### src/rtl/cdb_arbiter_pkg.sv
// Shared out-of-order core types used by the CDB arbiter: result packet layout and source ids.
package cdb_arbiter_pkg;

    localparam int PHYS_REG_BITS = 6;
    localparam int ROB_TAG_BITS  = 5;
    localparam int DATA_W        = 32;
    localparam int NUM_CDB_SRC   = 3;

    typedef struct packed {
        logic [PHYS_REG_BITS-1:0] prd;
        logic [DATA_W-1:0]        data;
        logic [ROB_TAG_BITS-1:0]  rob_tag;
        logic                     reg_write;
    } cdb_pkt_t;

    typedef enum logic [1:0] {
        SRC_ALU = 2'd0,
        SRC_LSU = 2'd1,
        SRC_BR  = 2'd2
    } cdb_src_e;

endpackage

### src/rtl/cdb_arbiter_rr.sv
// Combinational round-robin picker: first asserted request at or after ptr, wrapping modulo N.
module rr_arbiter #(
    parameter int N  = 3,
    parameter int IW = (N > 1) ? $clog2(N) : 1
) (
    input  logic [N-1:0]  req,
    input  logic [IW-1:0] ptr,
    output logic [N-1:0]  grant,
    output logic [IW-1:0] grant_idx,
    output logic          grant_valid
);

    always_comb begin : search
        logic [IW:0]   sum;
        logic [IW-1:0] idx;
        grant       = '0;
        grant_idx   = '0;
        grant_valid = 1'b0;
        sum         = '0;
        idx         = '0;
        for (int k = 0; k < N; k++) begin
            sum = {1'b0, ptr} + (IW+1)'(k);
            if (sum >= (IW+1)'(N)) begin
                sum = sum - (IW+1)'(N);
            end
            idx = sum[IW-1:0];
            if (!grant_valid && req[idx]) begin
                grant[idx]  = 1'b1;
                grant_idx   = idx;
                grant_valid = 1'b1;
            end
        end
    end

endmodule

### src/rtl/cdb_arbiter.sv
// Common data bus arbiter: one holding register per execution unit, round-robin grant,
// registered broadcast stage feeding wakeup, PRF write and ROB completion.
module cdb_arbiter
    import cdb_arbiter_pkg::*;
#(
    parameter int NUM_SRC = NUM_CDB_SRC,
    localparam int SRC_W  = $clog2(NUM_SRC)
) (
    input  logic                     clk,
    input  logic                     rst,
    input  logic                     flush,
    input  logic [NUM_SRC-1:0]       req_valid,
    output logic [NUM_SRC-1:0]       req_ready,
    input  cdb_pkt_t [NUM_SRC-1:0]   req_pkt,
    output logic                     cdb_valid,
    output cdb_pkt_t                 cdb_pkt,
    output logic [SRC_W-1:0]         cdb_src
);

    logic [NUM_SRC-1:0]     hold_valid_q, hold_valid_d;
    cdb_pkt_t [NUM_SRC-1:0] hold_pkt_q, hold_pkt_d;
    logic [SRC_W-1:0]       rr_ptr_q, rr_ptr_d;
    logic                   cdb_valid_q, cdb_valid_d;
    cdb_pkt_t               cdb_pkt_q, cdb_pkt_d;
    logic [SRC_W-1:0]       cdb_src_q, cdb_src_d;

    logic [NUM_SRC-1:0] arb_req;
    logic [NUM_SRC-1:0] grant;
    logic [SRC_W-1:0]   grant_idx;
    logic               grant_valid;
    logic               block;

    // Handshake: a unit's packet transfers at the edge where req_valid[i] && req_ready[i].
    // req_ready never looks at req_valid; a full holder frees itself in the cycle it wins.
    assign block     = flush | rst;
    assign arb_req   = hold_valid_q & {NUM_SRC{~block}};
    assign req_ready = {NUM_SRC{~block}} & (~hold_valid_q | grant);

    rr_arbiter #(.N(NUM_SRC), .IW(SRC_W)) u_rr (
        .req         (arb_req),
        .ptr         (rr_ptr_q),
        .grant       (grant),
        .grant_idx   (grant_idx),
        .grant_valid (grant_valid)
    );

    always_comb begin
        hold_valid_d = hold_valid_q;
        hold_pkt_d   = hold_pkt_q;
        rr_ptr_d     = rr_ptr_q;
        cdb_valid_d  = 1'b0;
        cdb_pkt_d    = cdb_pkt_q;
        cdb_src_d    = cdb_src_q;
        for (int i = 0; i < NUM_SRC; i++) begin
            if (req_valid[i] && req_ready[i]) begin
                hold_valid_d[i] = 1'b1;
                hold_pkt_d[i]   = req_pkt[i];
            end else if (grant[i]) begin
                hold_valid_d[i] = 1'b0;
            end
        end
        if (flush) begin
            hold_valid_d = '0;
        end
        if (grant_valid) begin
            cdb_valid_d = 1'b1;
            cdb_pkt_d   = hold_pkt_q[grant_idx];
            cdb_src_d   = grant_idx;
            rr_ptr_d    = (grant_idx == SRC_W'(NUM_SRC-1)) ? '0 : grant_idx + SRC_W'(1);
        end
    end

    always_ff @(posedge clk) begin
        if (rst) begin
            hold_valid_q <= '0;
            hold_pkt_q   <= '0;
            rr_ptr_q     <= '0;
            cdb_valid_q  <= 1'b0;
            cdb_pkt_q    <= '0;
            cdb_src_q    <= '0;
        end else begin
            hold_valid_q <= hold_valid_d;
            hold_pkt_q   <= hold_pkt_d;
            rr_ptr_q     <= rr_ptr_d;
            cdb_valid_q  <= cdb_valid_d;
            cdb_pkt_q    <= cdb_pkt_d;
            cdb_src_q    <= cdb_src_d;
        end
    end

    assign cdb_valid = cdb_valid_q;
    assign cdb_pkt   = cdb_pkt_q;
    assign cdb_src   = cdb_src_q;

    a_grant_onehot: assert property (@(posedge clk) disable iff (rst) $onehot0(grant));
    a_grant_held:   assert property (@(posedge clk) disable iff (rst) (grant & ~hold_valid_q) == '0);

endmodule

### config.mk
export PLATFORM = asap7
export DESIGN_NAME = cdb_arbiter
export DESIGN_NICKNAME = d
export VERILOG_FILES = /design/src/rtl/cdb_arbiter_pkg.sv /design/src/rtl/cdb_arbiter_rr.sv /design/src/rtl/cdb_arbiter.sv
export SDC_FILE = /design/constraint.sdc
export NUM_CORES = 1
export LEC_CHECK = 0
export BUFFER_PORTS_ARGS = -buffer_cell BUFx4_ASAP7_75t_R
export CORE_UTILIZATION = 57
export CORNER = BC
export CTS_BUF_LIST = BUFx4_ASAP7_75t_R BUFx8_ASAP7_75t_R
export CTS_CLUSTER_DIAMETER = 10
export DETAILED_ROUTE_END_ITERATION = 7
export GPL_TIMING_DRIVEN = 0
export PLACE_DENSITY = 0.83
export SYNTH_ARGS = -nofsm -noshare
export SYNTH_HDL_FRONTEND = slang
export SYNTH_SLANG_ARGS = --single-unit
### constraint.sdc
# times in ps, capacitances in fF
create_clock -name clk -period 270 [get_ports clk]
set_input_delay 27 -clock clk [delete_from_list [all_inputs] [get_ports clk]]
set_output_delay 27 -clock clk [all_outputs]
set_load 0.5 [all_outputs]
==> results of run 1 <==
what timing repair did:
action / in CTS / in global routing
hold endpoints to repair: 135 / 10
resized for setup: 3 / 0
pin swaps: 2 / 1
endpoints found under the setup margin: 3 / 2
hold buffers: 149 / 10
setup buffers: 2 / 15
power by group through the flow:
stage	Combinational (mW)	Sequential [mW]	Clock, mW
3_3_place_gp	0.331	1.14	0
4_1_cts	0.382	1.11	0.741
5_1_grt	0.410	1.11	0.772
3_5_place_dp	0.334	1.14	0
6_report	0.395	1.11	0.745
2_1_floorplan	0.215	1.14	0
flip-flops by register name (all words and copies together) (netlist names):
name          cells
cdb_pkt          44
cdb_src           2
cdb_valid         1
hold_pkt_q      132
hold_valid_q      3
rr_ptr_q          1
layer usage:
metal	up-vias	track usage, %	routed length [um]
M1	3923	-	-
M2	5300	30.1	1060
M3	838	27.9	1560
M4	135	4.32	435
M5	2	5.01	148
M6	0	0	0
M7	-	0	0
synthesized netlist by cell type (all sizes together):
library cell / instances
NOR2: 51
AOI21: 2
DFFHQN: 183
OR2: 2
OR4: 1
XNOR2: 1
NAND2: 91
OA211: 90
BUF: 89
AND3: 3
AOI221: 44
AO221: 1
AND2: 10
AO22: 1
AO21: 92
OA21: 4
INV: 143
AO32: 89
OR3: 2
cells by family after synthesis:
logic type                synth area share, %
AOI/OAI and AO/OA                        32.2
buffers and inverters                    11.6
DFF                                      44.3
and+or+nand+nor                          11.8
xor gates and xnor gates                0.145
area by class of cell:
class / instances / area [um^2]
Sequential cell: 183 / 53.4
Multi-Input combinational cell: 484 / 53.3
Fill cell: 909 / 47.0
Timing Repair Buffer: 363 / 32.2
Buffer: 86 / 7.48
Inverter: 143 / 6.27
Clock buffer: 22 / 3.56
Tap cell: 106 / 3.09
Clock inverter: 10 / 0.875
worst min path at each step:
stage / endpoint / from / slack [ps]
floorplan: hold_valid_q[1]$_SDFFE_PP0P_ / req_valid[1] / 29
CTS: hold_pkt_q[34]$_SDFFE_PP0P_ / req_pkt[34] / 0.4
detailed placement: hold_pkt_q[24]$_SDFFE_PP0P_ / hold_pkt_q[24]$_SDFFE_PP0P_ / 43
global placement: hold_pkt_q[5]$_SDFFE_PP0P_ / hold_pkt_q[5]$_SDFFE_PP0P_ / 44
finish: hold_pkt_q[15]$_SDFFE_PP0P_ / req_pkt[15] / 2
global route: hold_pkt_q[57]$_SDFFE_PP0P_ / req_pkt[57] / 0.04
worst max-delay path, delay by kind of cell, from the launching register on:
kind                   cells  cell delay, ps
AO/OA/AOI/OAI              2              40
flip-flops                 1              38
AND/OR/NAND/NOR            2              37
buffers and inverters      3              53
metrics by stage:
| stage | cell area [um^2] | worst slack, ps |
|---|---|---|
| final | 160 | 8.18 |
| after global routing | 160 | 1.23 |
| after CTS | 158 | -0.594 |
| after detailed placement | 143 | 43.6 |
| after global placement | 143 | 45.5 |
| after floorplan | 121 | 67.9 |
layout by cell type (no fill, tap or decap), drive strengths merged:
cell and count:
AND3 3, OR3 2, DFFHQN 183, AND2 10, AO32 89, INV 153, BUF 471, XNOR2 1
AOI221 44, NOR2 51, AO22 1, OA211 90, OR4 1, AO21 92, AO221 1, OA21 4
AOI21 2, NAND2 91, OR2 2
==> metrics.txt, run 1 <==
post-route DRC violation count 0; Seq/Total Area, Yosys 44.3%; Initial Util 58.2%; Tightest Pin Transition 82.8 ps; Critical Path AT 235 ps; Yosys cell types 27; Yosys top cell area share 44.3%; clk sinks 183; FP Rows 53; Final nets 1416; area growth from synthesis to layout 32.8%; number of global-route vias before repair 9422; Hold WC Path Type primary input to register; core area 207 um^2; final antenna-violating net count 0; setup TNS 0 ps; final hold violation count 0; setup slack, reg-to-reg 47 ps; share of cells above drive strength 1 46.1%; Die ar. 274 um^2; #FFs+latches synth 183; via-per-instance ratio 7.30; f_max 3.82 GHz; Worst Hold Depth 4; part of the power in the clock network 33.1%; placed cell count 1192; FF-to-FF Start rr_ptr_q[0]$_SDFFE_PP0P_; Setup CP Type register to output pin; Critical Path RT 243 ps; Iter 0 DRT Violations 227; # diodes 0; pins over their slew limit 0; drt first pass iters 4; Critical Path End Type output pin; Bufs on Longest Clock Path 2; WL final 3200 um; R2R Path End cdb_pkt[25]$_SDFFE_PP0P_; Synthesized Nets 1037; Worst Reg-to-Reg Cells 7; DR WL/cell 2.29 um; Post-Syn Area 121 um^2; die height 16.5 um; crit path launch type register; die width 16.5 um; Final Skew 4.68 ps; Internal Pwr Total 1.67 mW; Ys Warns 1; total track usage 13.8%; Final Core Density 77.3%; Finished Layout Cells 1397; Switching Fraction 25.9%; Mean Syn Cell Area 0.134 um^2; total congestion overflow 0; Final period util 97.0%; DP HPWL 2200 um; largest area contributor in the netlist DFFHQNx1; CP max-delay cell DFFHQNx1; crit-path cells BUFx6f > OR2x2 > AO21x2 > AO21x1 > BUFx6f > AND2x2 > BUFx4; logic gate share of total power 17.6%; status finished clean; sequential share of power 49.3%; # IOs 188; most frequent CP cell BUFx6f; CTS tree built; DR vias 10.2k; Clock H-tree levels 4; leakage power 103 nW; worst-path fanout max 17; total CTS buffers 17; # setup viols final 0; peak supply drop 5500 uV; overall power 2.25 mW; post-layout minimum cycle time 262 ps; Syn Inst Count 899; RSZ-0062 raised after global routing no; Rel. slew slack 74.1%; Power Density 14100 nW/um^2; pin count of the biggest net entering global routing 20; CTS clock-pin slew for the worst setup and hold paths 16 ps; crit-path max cell delay 38 ps; sw power 0.582 mW; global-route wire length before repair 4840 um; Worst Setup EP req_ready[1]; Area contributors post-synth DFFHQNx1 44%, OA211x2 8.7%, AO32x1 8.6%; Skew-Pair Late Insertion Delay 60 ps; Fin Hold WS 1.95 ps; Root Driver BUFx4; routability cong. 0.580; Critical Path Source cdb_src[0]$_SDFFE_PP0P_; Maximum Capacitance Violations 0; Port-buffer cells 187
(Power assumes the default switching activity.)
==> run 2, diff against run 1 <==
Settings changed: PLACE_DENSITY 0.83 to default, PLACE_DENSITY_LB_ADDON from default to 0.12, TNS_END_PERCENT from default to 30.
==> run 2 against run 1 <==
  * Die area unchanged
  * First-iteration DRC count grew 17%
  * Critical endpoint is now req_ready[0]
  * Sequential power is essentially flat
==> metrics.txt, run 2 (synthesis gave the netlist of run 1 again) <==
status finished clean; area growth from synthesis to layout 33.8%; global-route wire length before repair 4670 um; crit-path cells INVx2 > AND3x1 > OA21x2 > NOR2x2 > BUFx4f > BUFx4; peak supply drop 5150 uV; final hold violation count 0; drt first pass iters 4; total congestion overflow 0; Critical Path AT 240 ps; Hold WC Path Type primary input to register; total track usage 13.2%; Clock H-tree levels 4; Final nets 1431; most frequent cells in the layout 240 x BUFx2, 189 x BUFx4, 182 x DFFHQNx1; post-layout minimum cycle time 267 ps; fin area 161 um^2; Skew-Pair Late Insertion Delay 60 ps; Final period util 98.8%; final antenna-violating net count 0; commonest non-fill, non-tap cell in the layout BUFx2; CTS tree built; setup TNS 0 ps; # setup viols final 0; PnR worst setup slack 3.12 ps; Top delay family on crit path buffers and inverters; DR WL/cell 2.16 um; RSZ-0062 raised after global routing yes; placed cell area 143 um^2; total CTS buffers 17; # diodes 0; Rel. slew slack 75.8%; f_max 3.75 GHz; Final Skew 5.20 ps; pins over their slew limit 0; # IOs 188; core area 207 um^2; CP max-delay cell DFFHQNx2; die width 16.5 um; CTS clock-pin slew for the worst setup and hold paths 18 ps; Bufs on Longest Clock Path 2; Port-buffer cells 187; crit path launch type register; Root Driver BUFx4; DP HPWL 2090 um; Critical Path RT 243 ps; Critical Path End Type output pin; max reg flops 132; worst-path fanout max 10; via-per-instance ratio 7.09; Top reg by flops hold_pkt_q; Die ar. 274 um^2; routability cong. 0.575; CP bufs+invs 3; placed cell count 1192; Tightest Pin Transition 77.4 ps; number of global-route vias before repair 9331; Maximum Capacitance Violations 0; fillcell total 982; setup slack, reg-to-reg 44 ps; die height 16.5 um; post-route DRC violation count 0; pin count of the biggest net entering global routing 20; Power Density 13900 nW/um^2; DR vias 10.0k; leakage power 103 nW; Setup CP Type register to output pin; share of cells above drive strength 1 46.7%; WL final 3050 um; clk sinks 183; FP Rows 53; Finished Layout Cells 1411; Iter 0 DRT Violations 266; Initial Util 58.2%; Post-Place Worst Slack 46.5 ps; Fin Hold WS 2.31 ps; crit-path max cell delay 53 ps
run 2: cell types whose count changed in the layout (fill, tap and decap cells not counted), moves of 2 or more:
cell / previous run / this run
CKINVDCx5p33: 0 / 2
BUFx3: 36 / 22
BUFx4: 191 / 189
BUFx4f: 3 / 5
BUFx2: 212 / 240
run 2: final cells by class:
class                      instances  area (um^2)  share of cell area [%]
timing repair buffer             377         33.0                    20.4
multi-input combinational        484         53.3                    33.0
buffer                            87         7.57                    4.69
inverter                         143         6.28                    3.90
clock buffer                      19         3.18                    1.97
tap                              106         3.09                    1.92
sequential                       183         53.4                    33.1
clock inverter                    12         1.57                   0.976
run 2: path summary, 6_finish.rpt:
check / from / endpoint / cells after the start
min reg2reg: hold_pkt_q[41]$_SDFFE_PP0P_ / hold_pkt_q[41]$_SDFFE_PP0P_ / 1
max: rr_ptr_q[0]$_SDFFE_PP0P_ / req_ready[0] / 6
max reg2reg: rr_ptr_q[0]$_SDFFE_PP0P_ / cdb_pkt[10]$_SDFFE_PP0P_ / 7
min: req_pkt[26] / hold_pkt_q[26]$_SDFFE_PP0P_ / 4
run 2: repair_timing:
action,CTS,global route
gates resized for setup,3,1
hold buffers,154,33
cloned,0,0
endpoints found under the setup margin,3,3
pin swaps,2,1
hold endpoints to repair,135,33
setup buffers,1,2
run 2: report_power, final:
group	internal, mW	switching (mW)
Sequential	1.08	0.0262
Combinational	0.229	0.169
Clock	0.335	0.400
Total	1.65	0.595
run 2: tightest hold or removal path, stage by stage:
cell and delay [ps]:
BUFx2 10, BUFx4 17, NOR2x1 8, AOI221x1 12
run 2: metal layers:
| metal | up-vias | global-route usage, % | routed length, um |
|---|---|---|---|
| M7 | - | 0 | 0 |
| M4 | 147 | 3.31 | 326 |
| M3 | 721 | 26.4 | 1470 |
| M6 | 0 | 0 | 0 |
| M2 | 5185 | 29.8 | 1090 |
| M1 | 3951 | - | - |
| M5 | 0 | 4.73 | 159 |
run 2: per-stage QoR:
| step | util, % | power [mW] |
|---|---|---|
| floorplan | - | 1.36 |
| global placement | 68.9 | 1.47 |
| detailed placement | 68.9 | 1.48 |
| CTS | 76.6 | 2.23 |
| global route | 77.9 | 2.28 |
| finish | 77.9 | 2.24 |
==> run 3, diff against run 2 <==
Settings changed: CORE_UTILIZATION 57 to 44.
==> run 3 against run 2 <==
  * Critical path depth rose by 1
  * Register-to-register slack improved by 2 ps
  * Count of clock-buffer cells in the layout did not move
  * Cell area rose by 3.6%
  * Largest power group unchanged
  * Flip-flop and latch count did not move
  * Hold slack got worse by 1.6 ps
  * Die area rose by 26%
  * Worst setup slack got worse by 2.9 ps
==> metrics.txt, run 3 (synthesis gave the netlist of run 1 again) <==
status finished clean; # diodes 0; WHS Endpoint hold_pkt_q[23]$_SDFFE_PP0P_; Final period util 99.9%; overall power 2.30 mW; setup slack, reg-to-reg 45 ps; placed cell count 1208; Finished Layout Cells 1488; core area 272 um^2; pins over their slew limit 0; Fin Hold WS 0.699 ps; WL final 3300 um; die height 18.6 um; FF-to-FF Start hold_valid_q[1]$_SDFFE_PP0P_; Initial Util 44.3%; crit path launch type register; worst-path fanout max 10; Die ar. 344 um^2; Skew-Pair Late Insertion Delay 62 ps; Final Core Density 61.4%; peak supply drop 8070 uV; worst min-delay path startpoint req_pkt[23]; drt first pass iters 6; global-route wire length before repair 4890 um; Worst Hold Depth 4; max reg flops 132; pin count of the biggest net entering global routing 19; Critical Path RT 243 ps; number of global-route vias before repair 9427; Port-buffer cells 187; Final nets 1491; post-route DRC violation count 0; post-layout minimum cycle time 270 ps; Bufs on Longest Clock Path 2; critical path depth 7; DR vias 10.2k; total congestion overflow 0; Iter 0 DRT Violations 175; routability cong. 0.556; clk sinks 183; Clock H-tree levels 4; CP bufs+invs 4; Maximum Capacitance Violations 0; f_max 3.71 GHz; Root Driver BUFx4; DR WL/cell 2.21 um; Power Density 13700 nW/um^2; # IOs 188; Hold WC Path Type primary input to register; area growth from synthesis to layout 38.5%; DP HPWL 2250 um; crit-path max cell delay 48 ps; Tightest Pin Transition 92.4 ps; Top reg by flops hold_pkt_q; wl on M2 1260 um; total track usage 11.3%; total CTS buffers 17; Critical Path End Type output pin; most frequent cells in the layout 287 x BUFx2, 190 x BUFx4, 182 x DFFHQNx1; leakage power 106 nW; Setup CP Type register to output pin; CTS tree built; R2R Path End hold_pkt_q[73]$_SDFFE_PP0P_; Worst Reg-to-Reg Cells 7; die width 18.6 um; Final Skew 5.17 ps; # setup viols final 0; crit-path cells INVx1 > OA211x2 > AO21x1 > BUFx6f > BUFx6f > AND2x2 > BUFx4; share of cells above drive strength 1 49.0%; CTS clock-pin slew for the worst setup and hold paths 18 ps; commonest non-fill, non-tap cell in the layout BUFx2; final antenna-violating net count 0; most frequent CP cell BUFx6f; via-per-instance ratio 6.86; Rel. slew slack 71.1%; FP Rows 61; wire length on M3 1620 um; final hold violation count 0; Critical Path AT 243 ps; CP max-delay cell DFFHQNx1; Top delay family on crit path buffers and inverters; RSZ-0062 raised after global routing yes; WL M4 300 um
run 3: cell count changes in the layout (fill, tap and decap cells not counted), moves of 2 or more:
cell / previous run / this run
INVx3: 3 / 0
INVx4: 3 / 0
CKINVDCx6p67: 0 / 3
BUFx2: 240 / 287
BUFx4f: 5 / 3
BUFx6f: 10 / 13
BUFx3: 22 / 34
INVx5: 1 / 3
run 3: how the worst max path moves through the flow:
stage,start,endpoint,slack [ps]
2_1_floorplan,rr_ptr_q[0]$_SDFFE_PP0P_,hold_pkt_q[100]$_SDFFE_PP0P_,68
3_3_place_gp,rr_ptr_q[0]$_SDFFE_PP0P_,req_ready[0],44
3_5_place_dp,rst,req_ready[2],45
4_1_cts,cdb_src[0]$_SDFFE_PP0P_,req_ready[2],0.7
5_1_grt,hold_valid_q[1]$_SDFFE_PP0P_,req_ready[1],-9
6_report,hold_valid_q[1]$_SDFFE_PP0P_,req_ready[1],0.3
run 3: through the flow:
stage          instance area, um^2  worst slack (ps)  setup TNS, ps
6_report                       167             0.251              0
5_1_grt                        167             -9.36          -15.2
4_1_cts                        162             0.724              0
3_5_place_dp                   143              44.7              0
3_3_place_gp                   143              44.1              0
2_1_floorplan                  121              67.9              0
run 3: repair_timing:
action                                  CTS  global route
setup buffers                             4            11
pin swaps                                 2             2
hold endpoints to repair                135            61
cloned                                    0             0
resized for setup                         5             1
endpoints found under the setup margin    3             3
hold buffers                            173            61
run 3: tightest hold or removal path, cell delays in order:
cell and delay, ps:
BUFx2 10, BUFx4 17, NOR2x1 8, AOI221x1 11
run 3: area by class of cell:
cell class / instances / area (um^2)
buffer: 88 / 7.77
inverter: 143 / 6.27
tap: 122 / 3.56
timing repair buffer: 436 / 37.5
fill: 1422 / 105
multi-input combinational: 484 / 53.3
sequential: 183 / 53.4
clock inverter: 13 / 2.26
clock buffer: 19 / 3.11
run 3: power breakdown:
part / total (mW) / internal (mW) / switching [mW]
combinational: 0.421 / 0.246 / 0.175
sequential: 1.11 / 1.08 / 0.0260
clock: 0.768 / 0.337 / 0.431
run 3: layer usage:
metal	part of all wire (%)	global-route usage [%]
M3	49	22.9
M4	9.1	3.07
M7	0	0
M2	38	26.0
M5	3.5	3.38
M6	0	0
